File: config.mk
export PLATFORM = asap7
export DESIGN_NAME = mmio_console
export DESIGN_NICKNAME = d
export VERILOG_FILES = /design/src/rtl/mmio_console.sv
export SDC_FILE = /design/constraint.sdc
export NUM_CORES = 1
export LEC_CHECK = 0
export BUFFER_PORTS_ARGS = -buffer_cell BUFx2_ASAP7_75t_R
export CELL_PAD_IN_SITES_DETAIL_PLACEMENT = 0
export CELL_PAD_IN_SITES_GLOBAL_PLACEMENT = 2
export CORE_AREA = 2 2 17.2 13.6
export CORNER = WC
export DETAILED_ROUTE_END_ITERATION = 6
export DIE_AREA = 0 0 19.2 15.6
export HOLD_SLACK_MARGIN = 15.0
export PLACE_DENSITY_LB_ADDON = 0.1
export SLEW_MARGIN = 20
export SYNTH_ARGS = -nofsm -noshare
export SYNTH_HDL_FRONTEND = slang
export SYNTH_SLANG_ARGS = --single-unit
File: constraint.sdc
# times in ps, capacitances in fF
create_clock -name clock -period 1040 [get_ports clock]
set_input_delay 104 -clock clock [delete_from_list [all_inputs] [get_ports clock]]
set_output_delay 104 -clock clock [all_outputs]
set_load 2 [all_outputs]
File: src/rtl/mmio_console.sv
// Memory-mapped console: 4-word register window on the CPU SRAM-style bus,
// TX byte FIFO drained over valid/ready, 1-deep RX holding register, level irq.
module mmio_console #(
  parameter logic [15:0] BASE_ADDR  = 16'hFFF0,
  parameter int unsigned FIFO_DEPTH = 8
) (
  input  logic        clock,
  input  logic        reset,
  input  logic [15:0] addr,
  input  logic [15:0] data_in,
  output logic [15:0] data_out,
  output logic        data_oe,
  input  logic        notCS,
  input  logic        notOE,
  input  logic        notWE,
  output logic [7:0]  tx_data,
  output logic        tx_valid,
  input  logic        tx_ready,
  input  logic [7:0]  rx_data,
  input  logic        rx_valid,
  output logic        irq
);

  localparam int unsigned AW = (FIFO_DEPTH > 1) ? $clog2(FIFO_DEPTH) : 1;
  localparam int unsigned CW = AW + 1;

  logic [7:0]    r_mem [FIFO_DEPTH];
  logic [AW-1:0] r_wr_ptr;
  logic [AW-1:0] r_rd_ptr;
  logic [CW-1:0] r_count;
  logic          r_wr_prev;
  logic          r_rd_prev;
  logic [7:0]    r_rx_byte;
  logic          r_rx_full;
  logic          r_rx_ovr;
  logic          r_tx_ovf;
  logic          r_rx_irq_en;
  logic          r_txe_irq_en;

  logic          w_hit;
  logic [1:0]    w_sel;
  logic          w_wr_now;
  logic          w_strobe;
  logic          w_rd_now;
  logic          w_rx_pop;
  logic          w_full;
  logic          w_empty;
  logic          w_pop;
  logic          w_push_req;
  logic          w_push;
  logic          w_unused_data;

  // Bus decode and edge detection of write/read pulses
  assign w_hit      = !notCS && (addr[15:2] == BASE_ADDR[15:2]);
  assign w_sel      = addr[1:0];
  assign w_wr_now   = w_hit && !notWE;
  assign w_strobe   = w_wr_now && !r_wr_prev;
  assign data_oe    = w_hit && !notOE && notWE;
  assign w_rd_now   = data_oe && (w_sel == 2'd0);
  assign w_rx_pop   = r_rd_prev && !w_rd_now;

  assign w_full     = (r_count == CW'(FIFO_DEPTH));
  assign w_empty    = (r_count == CW'(0));
  assign w_pop      = tx_valid && tx_ready;
  assign w_push_req = w_strobe && (w_sel == 2'd0);
  // A full FIFO still accepts a push when a pop frees a slot on the same edge
  assign w_push     = w_push_req && (!w_full || w_pop);

  assign tx_valid   = !w_empty;
  assign tx_data    = r_mem[r_rd_ptr];
  assign irq        = (r_rx_irq_en && r_rx_full) || (r_txe_irq_en && w_empty);

  assign w_unused_data = ^data_in[15:8];

  always_comb begin
    data_out = 16'h0000;
    if (data_oe) begin
      case (w_sel)
        2'd0:    data_out = {r_rx_full, 7'b0, r_rx_byte};
        2'd1:    data_out = {8'(r_count), 3'b0, r_tx_ovf, r_rx_ovr, r_rx_full,
                             w_empty, w_full};
        2'd2:    data_out = {14'b0, r_txe_irq_en, r_rx_irq_en};
        default: data_out = 16'h0000;
      endcase
    end
  end

  // FIFO storage; contents need no reset since count gates visibility
  always_ff @(posedge clock) begin
    if (w_push) r_mem[r_wr_ptr] <= data_in[7:0];
  end

  always_ff @(posedge clock) begin
    if (reset) begin
      r_wr_ptr <= '0;
      r_rd_ptr <= '0;
      r_count  <= '0;
    end else begin
      if (w_push) r_wr_ptr <= AW'(r_wr_ptr + AW'(1));
      if (w_pop)  r_rd_ptr <= AW'(r_rd_ptr + AW'(1));
      r_count <= CW'(r_count + CW'(w_push) - CW'(w_pop));
    end
  end

  // wr_prev resets high so a write pulse held across reset release is ignored
  always_ff @(posedge clock) begin
    if (reset) begin
      r_wr_prev <= 1'b1;
      r_rd_prev <= 1'b0;
    end else begin
      r_wr_prev <= w_wr_now;
      r_rd_prev <= w_rd_now;
    end
  end

  always_ff @(posedge clock) begin
    if (reset) begin
      r_rx_byte    <= '0;
      r_rx_full    <= 1'b0;
      r_rx_ovr     <= 1'b0;
      r_tx_ovf     <= 1'b0;
      r_rx_irq_en  <= 1'b0;
      r_txe_irq_en <= 1'b0;
    end else begin
      if (w_strobe && (w_sel == 2'd1)) begin
        if (data_in[3]) r_rx_ovr <= 1'b0;
        if (data_in[4]) r_tx_ovf <= 1'b0;
      end
      if (w_strobe && (w_sel == 2'd2)) begin
        r_rx_irq_en  <= data_in[0];
        r_txe_irq_en <= data_in[1];
      end
      if (w_push_req && w_full && !w_pop) r_tx_ovf <= 1'b1;
      // New byte always lands; overrun only if the old one was never popped
      if (rx_valid) begin
        r_rx_byte <= rx_data;
        r_rx_full <= 1'b1;
        if (r_rx_full && !w_rx_pop) r_rx_ovr <= 1'b1;
      end else if (w_rx_pop) begin
        r_rx_full <= 1'b0;
      end
    end
  end

endmodule

-- Word-level counts from Yosys, hierarchy flattened
Memory sizes are Yosys's and may differ from the RTL's. A register that Yosys moved wholly into a read port is not among the register bits.
Cells that the tools add are included.
- add/subtract/negate cells: 4
- reduce and logical (&&, ||, !) cells: 34
- multiplexer cells: 15
- equal/unequal tests: 4
- operators with widths (cell ; count):
    $pmux 16 s3 ; 1
    $logic_and 1x1->1 ; 17
    $mux 16 ; 1
    $eq 14x14->1 const B ; 1
    $mux 1 ; 11
    $logic_not 1->1 ; 9
    $add 3x1->3 const B ; 2
    $mux 3 ; 2
    $reduce_bool 2->1 ; 3
    $add 4x1->4 ; 1
    $eq 4x4->1 const B ; 1
    $logic_not 4->1 ; 1
    $sub 4x1->4 ; 1
    $eq 2x1->1 const B ; 1
    $eq 2x2->1 const B ; 1
    $logic_not 2->1 ; 1
    $logic_or 1x1->1 ; 2
    $reduce_and 2->1 ; 1
- memories: 1
- output and inout port bits: 27
- register bits: 25
- bits of input ports: 47
- memory bits (writable): 64
- memories (memory ; words ; width ; rd ports ; clocked after memory_dff ; wr ports ; RTL line ; RTL):
    r_mem ; 8 ; 8 ; 1 ; 1 ; 1 ; 27 ; logic [7:0] r_mem [FIFO_DEPTH];

-- Depth between registers and ports, before layout
Gate-level depths: netlist (run 1).
- depth in word-level cells: 11
- depth in mapped cells: 10
- gate-level depth less buffers: 9

-- Worst setup path before layout (run 1)
No wires, ideal clock.
- path type: input-to-reg
- from: input port addr[0]
- to: register r_count[2]
- data required time: 1011.8 ps
- slack: 491.4 ps
- stages on the path: 10
- library setup time: 28.2 ps
- data arrival time: 520.4 ps
- cells stage by stage: BUFx2 -> NOR2x1 -> AND2x2 -> AND4x1 -> AND3x1 -> OAI21x1 -> FAx1 -> XNOR2x2 -> XNOR2x2 -> AND2x2
- cells in the longest elaborated chain, start to end: 5
- ends and longest elaborated chain (what ; RTL line ; RTL):
    start, declared ; 9 ; input logic [15:0] addr,
    $logic_not 2->1 ; 65 ; assign w_push_req = w_strobe && (w_sel == 2'd0);
    $logic_and 1x1->1 ; 65 ;
    $logic_and 1x1->1 ; 67 ; assign w_push = w_push_req && (!w_full || w_pop);
    $add 4x1->4 ; 101 ; r_count <= CW'(r_count + CW'(w_push) - CW'(w_pop));
    $sub 4x1->4 ; 101 ;
    end signal, assigned ; 101 ;
    end, declared ; 30 ; logic [CW-1:0] r_count;
Every way passes these cells.
A chain may end at the register's enable or synchronous reset.

==> results of run 1 <==
where the power goes:
group	internal, mW	switching [mW]	leakage (nW)
registers	0.0877	0.00551	288
clock network	0.0372	0.0291	49.6
logic	0.0406	0.0357	622
total	0.165	0.0703	959
cells by family after synthesis:
family | count (synthesis) | share of synthesized area, %
AO/OA/AOI/OAI | 144 | 22.5
XOR/XNOR | 6 | 1.42
adder cells (fa/ha/maj) | 1 | 0.300
buffers and inverters | 104 | 10.3
flip-flops | 92 | 39.5
other | 1 | 0.0643
AND/OR/NAND/NOR | 189 | 26.0
metal layers:
metal  global-route usage (%)  vias up  share of wire (%)
M1                          -     1851                  -
M2                       14.9     2579                 48
M4                       2.55       53                7.1
M3                       9.76      211                 41
M5                       1.92        0                4.2
M6                          0        0                  0
M7                          0        -                  0
flip-flops by register name, summed over array words and instances (netlist names), named ones only:
| name | count |
|---|---|
| r_mem | 64 |
| r_rx_byte | 8 |
| r_count | 4 |
| r_rd_ptr | 3 |
| r_wr_ptr | 3 |
| r_rd_prev | 1 |
| r_rx_full | 1 |
| r_rx_irq_en | 1 |
| r_rx_ovr | 1 |
| r_tx_ovf | 1 |
| r_txe_irq_en | 1 |
| r_wr_prev | 1 |
synthesized netlist by cell type, types with 4 or more instances:
master	count
DFFHQNx1	92
AND4x1	7
OR5x1	4
OA211x2	36
AO21x1	26
OR3x1	14
OAI22x1	4
OR4x1	7
NOR2x1	29
OAI21x1	12
INVx1	58
NAND2x1	92
OA21x2	61
BUFx2	33
AND3x1	6
AND2x2	11
BUFx6f	7
OR2x2	8
AOI21x1	4
XNOR2x2	4
area by class of cell:
type,count,share of cell area [%]
clock buffer,14,3.21
clock inverter,2,0.256
inverter,58,3.42
multi-input combinational,340,46.0
sequential,92,36.2
tap,84,3.30
tie,3,0.177
timing repair buffer,71,7.42
cells in the final DEF (no fill, tap or decap), types with 4 or more instances in the layout:
cell type  count
OAI22x1        4
DFFHQNx1      91
AND2x2        11
INVx1         58
OA211x2       36
OR2x2          8
OAI21x1       12
AO21x1        26
OR4x1          7
BUFx4          9
NOR2x1        29
OA21x2        61
AND4x1         7
AOI21x1        4
OR3x1         14
OR5x1          4
BUFx2         67
NAND2x1       92
AND3x1         6
XNOR2x2        4
per-stage QoR:
step | instances | util [%] | power (mW) | hold WS, ps | setup WS (ps)
5_1_grt | 664 | 43.2 | 0.245 | 25.6 | 335
4_1_cts | 660 | 43.0 | 0.239 | 29.3 | 359
3_5_place_dp | 644 | 41.5 | 0.175 | 95.6 | 434
3_3_place_gp | 642 | 41.3 | 0.175 | 96.8 | 433
6_report | 664 | 43.2 | 0.237 | 32.1 | 363
2_1_floorplan | 539 | - | 0.160 | 93.6 | 491
path summary, 6_finish.rpt:
| path | start | endpoint | slack, ps | depth (start not counted) |
|---|---|---|---|---|
| worst max-delay path | register | tx_data[2] | 363 | 6 |
| worst min-delay path | reset | r_count[0] | 32 | 2 |
| worst max register to register | r_count[0] | r_mem[4][0] | 457 | 8 |
| worst min register to register | r_mem[5][1] | r_mem[5][1] | 96 | 2 |
==> results.sh, run 1 <==
export IMPL_netlist_area_um2=68.0
export IMPL_synthArstFlopShare_pct=0
export IMPL_rows=42
export IMPL_setup_worst_path_end_class="primary output"
export IMPL_nNetsFinal=623
export IMPL_finalSetupViolCount=0
export IMPL_crit_path_top_delay_cell="DFFHQNx2"
export IMPL_status="completed"
export IMPL_multi_input_area_um2=34.1
export IMPL_drtIter0Drc=85
export IMPL_fin_skew_ps=7.26
export IMPL_cts_sinks=92
export IMPL_synth_seq_cells=92
export IMPL_grt_overflow=0
export IMPL_ys_warn_count=1
export IMPL_drive_gt1_share_pct=37.1
export IMPL_crit_chain="BUFx2 -> NAND2x1 -> OA211x2 -> OR3x1 -> OA21x2 -> BUFx2"
export IMPL_critPathTopFamily="flip-flops"
export IMPL_dieArea_um2=300
export IMPL_wire_per_inst_um=2.19
export IMPL_io_buffers=62
export IMPL_period_minus_slack_ps=677
export IMPL_synthTopCellsByArea="DFFHQNx1, NAND2x1, OA21x2"
export IMPL_maxSlewViolCount=0
export IMPL_yosysSeqAreaShare_pct=39.5
export IMPL_cts_resized=0
export IMPL_core_um2=171
export IMPL_area_growth_pct=9.03
export IMPL_ant_nets=0
export IMPL_hp_class="in2reg"
export IMPL_critPathMostFrequentCell="BUFx2"
export IMPL_cts_hold_buffers=0
export IMPL_yosysUniqueCellTypes=32
export IMPL_htreeDepth=3
export IMPL_crit_buf_inv=2
export IMPL_grt_pass1_wl_um=2240
export IMPL_drt_total_wl_um=1460
export IMPL_pin_count=74
export IMPL_finalHoldViolations=0
export IMPL_firstDrtPassIters=2
export IMPL_grt_usage_pct=5.90
export IMPL_clkLatencyLatePin_ps=97
export IMPL_syn_inst=537
export IMPL_yosysTopAreaCell="DFFHQNx1"
export IMPL_clock_path_buffers=2
export IMPL_worstMarginPinSlew_ps=239
export IMPL_fin_tns_setup_ps=0
export IMPL_hpwl_um=1030
export IMPL_worstPathArrival_ps=573
export IMPL_m2_length_um=700
export IMPL_synth_top_area_share_pct=39.5
export IMPL_postSynthAreaPerCell_um2=0.127
export IMPL_drc_errors=0
export IMPL_vias=4694
export IMPL_grt_max_degree=33
export IMPL_p_per_area_mw_per_mm2=3190
export IMPL_fin_crit_sh_pct=65.1
export IMPL_fillers=876
export IMPL_regArea_um2=26.8
export IMPL_max_clock_freq_mhz=1480
export IMPL_slew_headroom_pct=25.2
export IMPL_grt_pass1_vias=4217
export IMPL_criticalPathCategory="reg2out"
export IMPL_cts_made_buffers=9
export IMPL_critPathMaxStageDelay_ps=154
export IMPL_critPathLaunchType="register"
export IMPL_diodes=0
export IMPL_m3_length_um=590
export IMPL_leakage_nw=959
export IMPL_initial_core_util_pct=39.7
export IMPL_tritoncts="built"
export IMPL_maxCapViolations=0
export IMPL_clock_root_buffer="BUFx4"
export IMPL_routed_via_density=7.07
export IMPL_clk_pin_slew_ps=45
export IMPL_wl_m4_um=103
export IMPL_cp_max_fo=22
export IMPL_place_gp_congestion=0.532
export IMPL_die_x_um=19.2
export IMPL_required_ps=936
export IMPL_placed_area_um2=71.1
export IMPL_grt_setup_unrepaired="false"
export IMPL_fin_area_um2=74.1
export IMPL_ys_flop_type="DFFHQNx1"
export IMPL_vdd_drop_max_v=0.00102
export IMPL_die_h_um=15.6
export IMPL_postCtsSetupBuffers=0
Note: power is estimated with default switching activity, not from simulation.
==> inputs of run 2 (changes only) <==
--- a/config.mk
+++ b/config.mk
@@ -8,10 +8,10 @@
 export BUFFER_PORTS_ARGS = -buffer_cell BUFx2_ASAP7_75t_R
 export CELL_PAD_IN_SITES_DETAIL_PLACEMENT = 0
 export CELL_PAD_IN_SITES_GLOBAL_PLACEMENT = 2
-export CORE_AREA = 2 2 17.2 13.6
+export CORE_AREA = 2 2 17.6 13.9
 export CORNER = WC
 export DETAILED_ROUTE_END_ITERATION = 6
-export DIE_AREA = 0 0 19.2 15.6
+export DIE_AREA = 0 0 19.6 15.9
 export HOLD_SLACK_MARGIN = 15.0
 export PLACE_DENSITY_LB_ADDON = 0.1
 export SLEW_MARGIN = 20
==> constraint.sdc (replaced) <==
# times in ps, capacitances in fF
create_clock -name clock -period 650 [get_ports clock]
set_input_delay 65 -clock clock [delete_from_list [all_inputs] [get_ports clock]]
set_output_delay 65 -clock clock [all_outputs]
set_load 2 [all_outputs]
==> results.sh, run 2 (synthesis results as in run 1) <==
export IMPL_cts_sinks=92
export IMPL_fin_skew_ps=6.15
export IMPL_vias=4655
export IMPL_layout_setup_ws_ps=72.5
export IMPL_area_growth_pct=11.5
export IMPL_p_total_mw=0.386
export IMPL_pin_count=74
export IMPL_required_ps=585
export IMPL_maxCapViolations=0
export IMPL_cts_made_buffers=9
export IMPL_reg_top3="r_mem x64, r_rx_byte x8, r_count x4"
export IMPL_postCtsSetupBuffers=0
export IMPL_finalSetupViolCount=0
export IMPL_reg2reg_setup_slack_ps=115
export IMPL_criticalPathCategory="reg2out"
export IMPL_period_minus_slack_ps=578
export IMPL_ant_nets=0
export IMPL_io_buffers=62
export IMPL_crit_chain="BUFx2 -> NAND2x1 -> OA211x2 -> OR3x1 -> OA21x2 -> BUFx2"
export IMPL_worstMarginPinSlew_ps=232
export IMPL_drt_total_wl_um=1430
export IMPL_drc_errors=0
export IMPL_place_gp_congestion=0.534
export IMPL_wire_per_inst_um=2.08
export IMPL_vdd_drop_max_v=0.00187
export IMPL_grt_pass1_vias=4182
export IMPL_hp_class="in2reg"
export IMPL_hp_start="addr[0]"
export IMPL_finalHoldViolations=0
export IMPL_clk_pin_slew_ps=41
export IMPL_layoutNonFillerInstCount=688
export IMPL_core_um2=180
export IMPL_rows=43
export IMPL_htreeDepth=3
export IMPL_die_h_um=15.9
export IMPL_whs_path_depth=3
export IMPL_clock_root_buffer="BUFx4"
export IMPL_dieArea_um2=312
export IMPL_hpwl_um=1030
export IMPL_diodes=0
export IMPL_die_x_um=19.6
export IMPL_fin_crit_sh_pct=88.8
export IMPL_grt_pass1_wl_um=2220
export IMPL_final_cell_mix="NAND2x1, DFFHQNx1, BUFx2, OA21x2, INVx1"
export IMPL_min_to="r_tx_ovf"
export IMPL_top_register="r_mem"
export IMPL_critPathLaunchType="register"
export IMPL_worstPathArrival_ps=513
export IMPL_critPathMostFrequentCell="BUFx2"
export IMPL_p_per_area_mw_per_mm2=5090
export IMPL_crit_path_top_delay_cell="DFFHQNx2"
export IMPL_grt_setup_unrepaired="false"
export IMPL_clkLatencyLatePin_ps=96
export IMPL_initial_core_util_pct=37.8
export IMPL_maxSlewViolCount=0
export IMPL_r2r_start="r_count[2]"
export IMPL_firstDrtPassIters=3
export IMPL_critPathMaxStageDelay_ps=137
export IMPL_largest_reg_flops=64
export IMPL_drtIter0Drc=87
export IMPL_grt_usage_pct=5.63
export IMPL_fin_tns_setup_ps=0
export IMPL_place_ws_ps=94.4
export IMPL_cp_max_fo=14
export IMPL_clock_path_buffers=2
export IMPL_layout_commonest_cell="NAND2x1"
export IMPL_leakage_nw=977
export IMPL_slew_headroom_pct=27.6
export IMPL_r2r_cells=7
export IMPL_max_clock_freq_mhz=1730
export IMPL_dp_cells=653
export IMPL_status="completed"
export IMPL_setup_worst_path_end_class="primary output"
export IMPL_routed_via_density=6.77
export IMPL_drive_gt1_share_pct=39.4
export IMPL_tritoncts="built"
export IMPL_nNetsFinal=645
export IMPL_grt_overflow=0
export IMPL_worst_hold_slack_ps=26.6
export IMPL_grt_max_degree=33
export IMPL_r2r_end="r_mem[4][0]"
run 2: cell types whose count changed in the layout (fill, tap and decap cells not counted), sizes merged:
cell / previous run / this run
BUF: 85 / 108
INV: 60 / 59
run 2: area by class of cell:
| cell class | count | area, um2 |
|---|---|---|
| fill | 938 | 104 |
| timing repair buffer | 93 | 6.88 |
| tie | 3 | 0.131 |
| sequential | 92 | 26.8 |
| tap | 86 | 2.51 |
| clock buffer | 15 | 2.67 |
| inverter | 58 | 2.54 |
| clock inverter | 1 | 0.102 |
| multi-input combinational | 340 | 34.1 |
run 2: stage by stage:
step	area [um2]	utilization, %
after floorplan	68.1	-
after global placement	71.6	39.8
after detailed placement	71.6	39.8
after CTS	75.6	42.0
after global routing	75.8	42.1
final	75.8	42.1
run 2: worst max-delay path: cells and delay by family, from the launching register on:
family	cells	cell delay, ps
compound gates	2	90
simple gates	2	69
buf+inv	2	116
flops	1	137
run 2: per-layer routing:
metal | GRT usage (%) | up-vias | routed length [um]
M7 | 0 | - | 0
M6 | 0 | 0 | 0
M5 | 1.48 | 0 | 51
M4 | 2.69 | 46 | 114
M3 | 9.68 | 199 | 592
M2 | 13.8 | 2515 | 675
M1 | - | 1895 | -
run 2: what timing repair did:
action,4_1_cts,5_1_grt
endpoints found under the hold margin,50,7
hold buffers,16,3
gates resized for setup,0,0
run 2: worst max path at each step:
stage / from / endpoint / slack, ps / cells past startpoint
5_1_grt: register / tx_data[7] / 48 / 6
3_5_place_dp: addr[7] / r_count[2] / 94 / 10
6_report: register / tx_data[7] / 72 / 6
2_1_floorplan: r_count[0] / r_count[2] / 133 / 8
4_1_cts: register / tx_data[7] / 67 / 6
3_3_place_gp: addr[7] / r_count[2] / 96 / 10
run 2: power breakdown:
group | switching (mW) | total, mW | internal (mW)
clock network | 0.0457 | 0.112 | 0.0658
logic | 0.0598 | 0.128 | 0.0671
registers | 0.00585 | 0.146 | 0.140
total | 0.111 | 0.386 | 0.273
==> inputs of run 3 (changes only) <==
--- a/config.mk
+++ b/config.mk
@@ -5,13 +5,13 @@
 export SDC_FILE = /design/constraint.sdc
 export NUM_CORES = 1
 export LEC_CHECK = 0
-export BUFFER_PORTS_ARGS = -buffer_cell BUFx2_ASAP7_75t_R
 export CELL_PAD_IN_SITES_DETAIL_PLACEMENT = 0
 export CELL_PAD_IN_SITES_GLOBAL_PLACEMENT = 2
-export CORE_AREA = 2 2 17.6 13.9
+export CORE_AREA = 2 2 17 13.5
 export CORNER = WC
 export DETAILED_ROUTE_END_ITERATION = 6
-export DIE_AREA = 0 0 19.6 15.9
+export DIE_AREA = 0 0 19 15.5
+export DONT_BUFFER_PORTS = 1
 export HOLD_SLACK_MARGIN = 15.0
 export PLACE_DENSITY_LB_ADDON = 0.1
 export SLEW_MARGIN = 20
==> results.sh, run 3 (synthesis results as in run 1) <==
export IMPL_io_buffers=0
export IMPL_worstMarginPinSlew_ps=232
export IMPL_clock_root_buffer="BUFx4"
export IMPL_die_h_um=15.5
export IMPL_r2r_start="r_count[2]"
export IMPL_pin_count=74
export IMPL_ant_nets=0
export IMPL_diodes=0
export IMPL_r2r_end="r_mem[4][6]"
export IMPL_firstDrtPassIters=2
export IMPL_p_comb_share_pct=32.1
export IMPL_clkLatencyLatePin_ps=97
export IMPL_worstPathArrival_ps=630
export IMPL_max_clock_freq_mhz=1800
export IMPL_place_ws_ps=102
export IMPL_vias=4493
export IMPL_maxSlewViolCount=0
export IMPL_p_sw_share_pct=29.4
export IMPL_drive_gt1_share_pct=35.2
export IMPL_finalSetupViolCount=0
export IMPL_area_growth_pct=7.48
export IMPL_fin_crit_sh_pct=85.4
export IMPL_top_register="r_mem"
export IMPL_internal_power_mw=0.266
export IMPL_final_cell_mix="NAND2x1, DFFHQNx1, OA21x2, INVx1, BUFx2"
export IMPL_drc_errors=0
export IMPL_critPathMostFrequentCell="AND3x1"
export IMPL_grt_usage_pct=5.99
export IMPL_layout_commonest_cell="NAND2x1"
export IMPL_critPathLaunchType="register"
export IMPL_maxCapViolations=0
export IMPL_reg_top3="r_mem x64, r_rx_byte x8, r_count x4"
export IMPL_slew_headroom_pct=27.4
export IMPL_crit_path_top_delay_cell="OR4x1"
export IMPL_crit_end="r_mem[4][6]"
export IMPL_tritoncts="built"
export IMPL_leakage_nw=935
export IMPL_crit_start="r_count[2]"
export IMPL_p_clk_share_pct=29.5
export IMPL_fin_skew_ps=6.97
export IMPL_largest_reg_flops=64
export IMPL_drt_total_wl_um=1450
export IMPL_nNetsFinal=606
export IMPL_grt_overflow=0
export IMPL_p_switching_mw=0.111
export IMPL_grt_pass1_wl_um=2220
export IMPL_criticalPathCategory="reg2reg"
export IMPL_period_minus_slack_ps=555
export IMPL_cp_max_fo=16
export IMPL_core_um2=169
export IMPL_cts_resized=0
export IMPL_grt_max_degree=41
export IMPL_cts_made_buffers=9
export IMPL_critPathMaxStageDelay_ps=139
export IMPL_vdd_drop_max_v=0.00204
export IMPL_routed_via_density=6.94
export IMPL_dieArea_um2=295
export IMPL_place_gp_congestion=0.540
export IMPL_hpwl_um=997
export IMPL_wire_per_inst_um=2.25
export IMPL_r2r_cells=6
export IMPL_fillers=867
export IMPL_layout_setup_ws_ps=94.8
export IMPL_cts_sinks=92
export IMPL_reg2reg_setup_slack_ps=95
export IMPL_htreeDepth=3
export IMPL_status="completed"
export IMPL_drtIter0Drc=80
export IMPL_initial_core_util_pct=40.2
export IMPL_grt_pass1_vias=4054
export IMPL_rows=42
export IMPL_setup_worst_path_end_class="register"
export IMPL_crit_chain="AND3x1 -> AND3x1 -> OR5x2 -> OR4x1 -> NAND2x1 -> OA21x2"
export IMPL_fin_tns_setup_ps=0
export IMPL_grt_setup_unrepaired="false"
export IMPL_p_seq_share_pct=38.4
export IMPL_p_per_area_mw_per_mm2=5170
export IMPL_hp_class="in2reg"
export IMPL_clock_path_buffers=2
export IMPL_finalHoldViolations=0
export IMPL_die_x_um=19
export IMPL_clk_pin_slew_ps=43
export IMPL_required_ps=724
[run 3: cell count changes in the layout (fill, tap and decap cells not counted)]
cell and delta:
BUFx6f +2, BUFx4f +1, INVx6 +1, BUFx2 -42, INVx5 -1
[run 3: routing by layer]
layer  up-vias  track usage [%]  wire (um)
M7           -                0          0
M6           0                0          0
M5           0             1.61         53
M4          44             3.11        122
M3         188             9.70        585
M2        2444             15.1        692
M1        1817                -          -
[run 3: power by group through the flow]
| stage | logic, mW | registers [mW] | clock network [mW] |
|---|---|---|---|
| 2_1_floorplan | 0.103 | 0.152 | 0 |
| 3_3_place_gp | 0.117 | 0.151 | 0 |
| 3_5_place_dp | 0.117 | 0.151 | 0 |
| 4_1_cts | 0.122 | 0.145 | 0.113 |
| 5_1_grt | 0.128 | 0.146 | 0.117 |
| 6_report | 0.121 | 0.145 | 0.111 |
[run 3: how the worst min path moves through the flow]
stage                     from     endpoint  slack (ps)  depth (start not counted)
CTS                 data_in[3]  r_mem[6][3]          15                          2
finish                   notCS    r_wr_prev          22                          3
global placement         reset  r_wr_ptr[2]          59                          1
global route        data_in[1]  r_mem[3][1]          17                          2
floorplan           data_in[6]  r_mem[6][6]          78                          1
detailed placement       reset   r_count[0]          58                          1
[run 3: what timing repair did]
item,CTS,global route
setup buffers,0,0
hold endpoints to repair,82,15
hold buffers,38,5
[run 3: critical path: cells and delay by family (launching register included)]
kind            cells  cell delay (ps)
simple gates        5              384
flops               1              108
compound gates      1               38
[run 3: through the flow]
| stage | instance area, um2 | std cells | utilization [%] | total power [mW] | hold slack [ps] |
|---|---|---|---|---|---|
| final | 73.1 | 647 | 43.2 | 0.378 | 22.5 |
| after global routing | 73.1 | 647 | 43.2 | 0.391 | 17.0 |
| after CTS | 72.0 | 636 | 42.6 | 0.381 | 15.3 |
| after detailed placement | 66.4 | 582 | 39.3 | 0.268 | 58.1 |
| after global placement | 66.4 | 582 | 39.3 | 0.268 | 58.6 |
| after floorplan | 68.1 | 539 | - | 0.255 | 77.7 |
[run 3: area by class of cell]
cell class	count	area [um2]	area share, %
flip-flops and latches	92	26.8	36.7
clock buffers	15	2.62	3.59
tie cells	3	0.131	0.180
well taps	84	2.45	3.35
clock inverters	1	0.117	0.160
inverters	58	2.54	3.47
repair buffers	54	4.27	5.85
multi-input cells	340	34.1	46.7
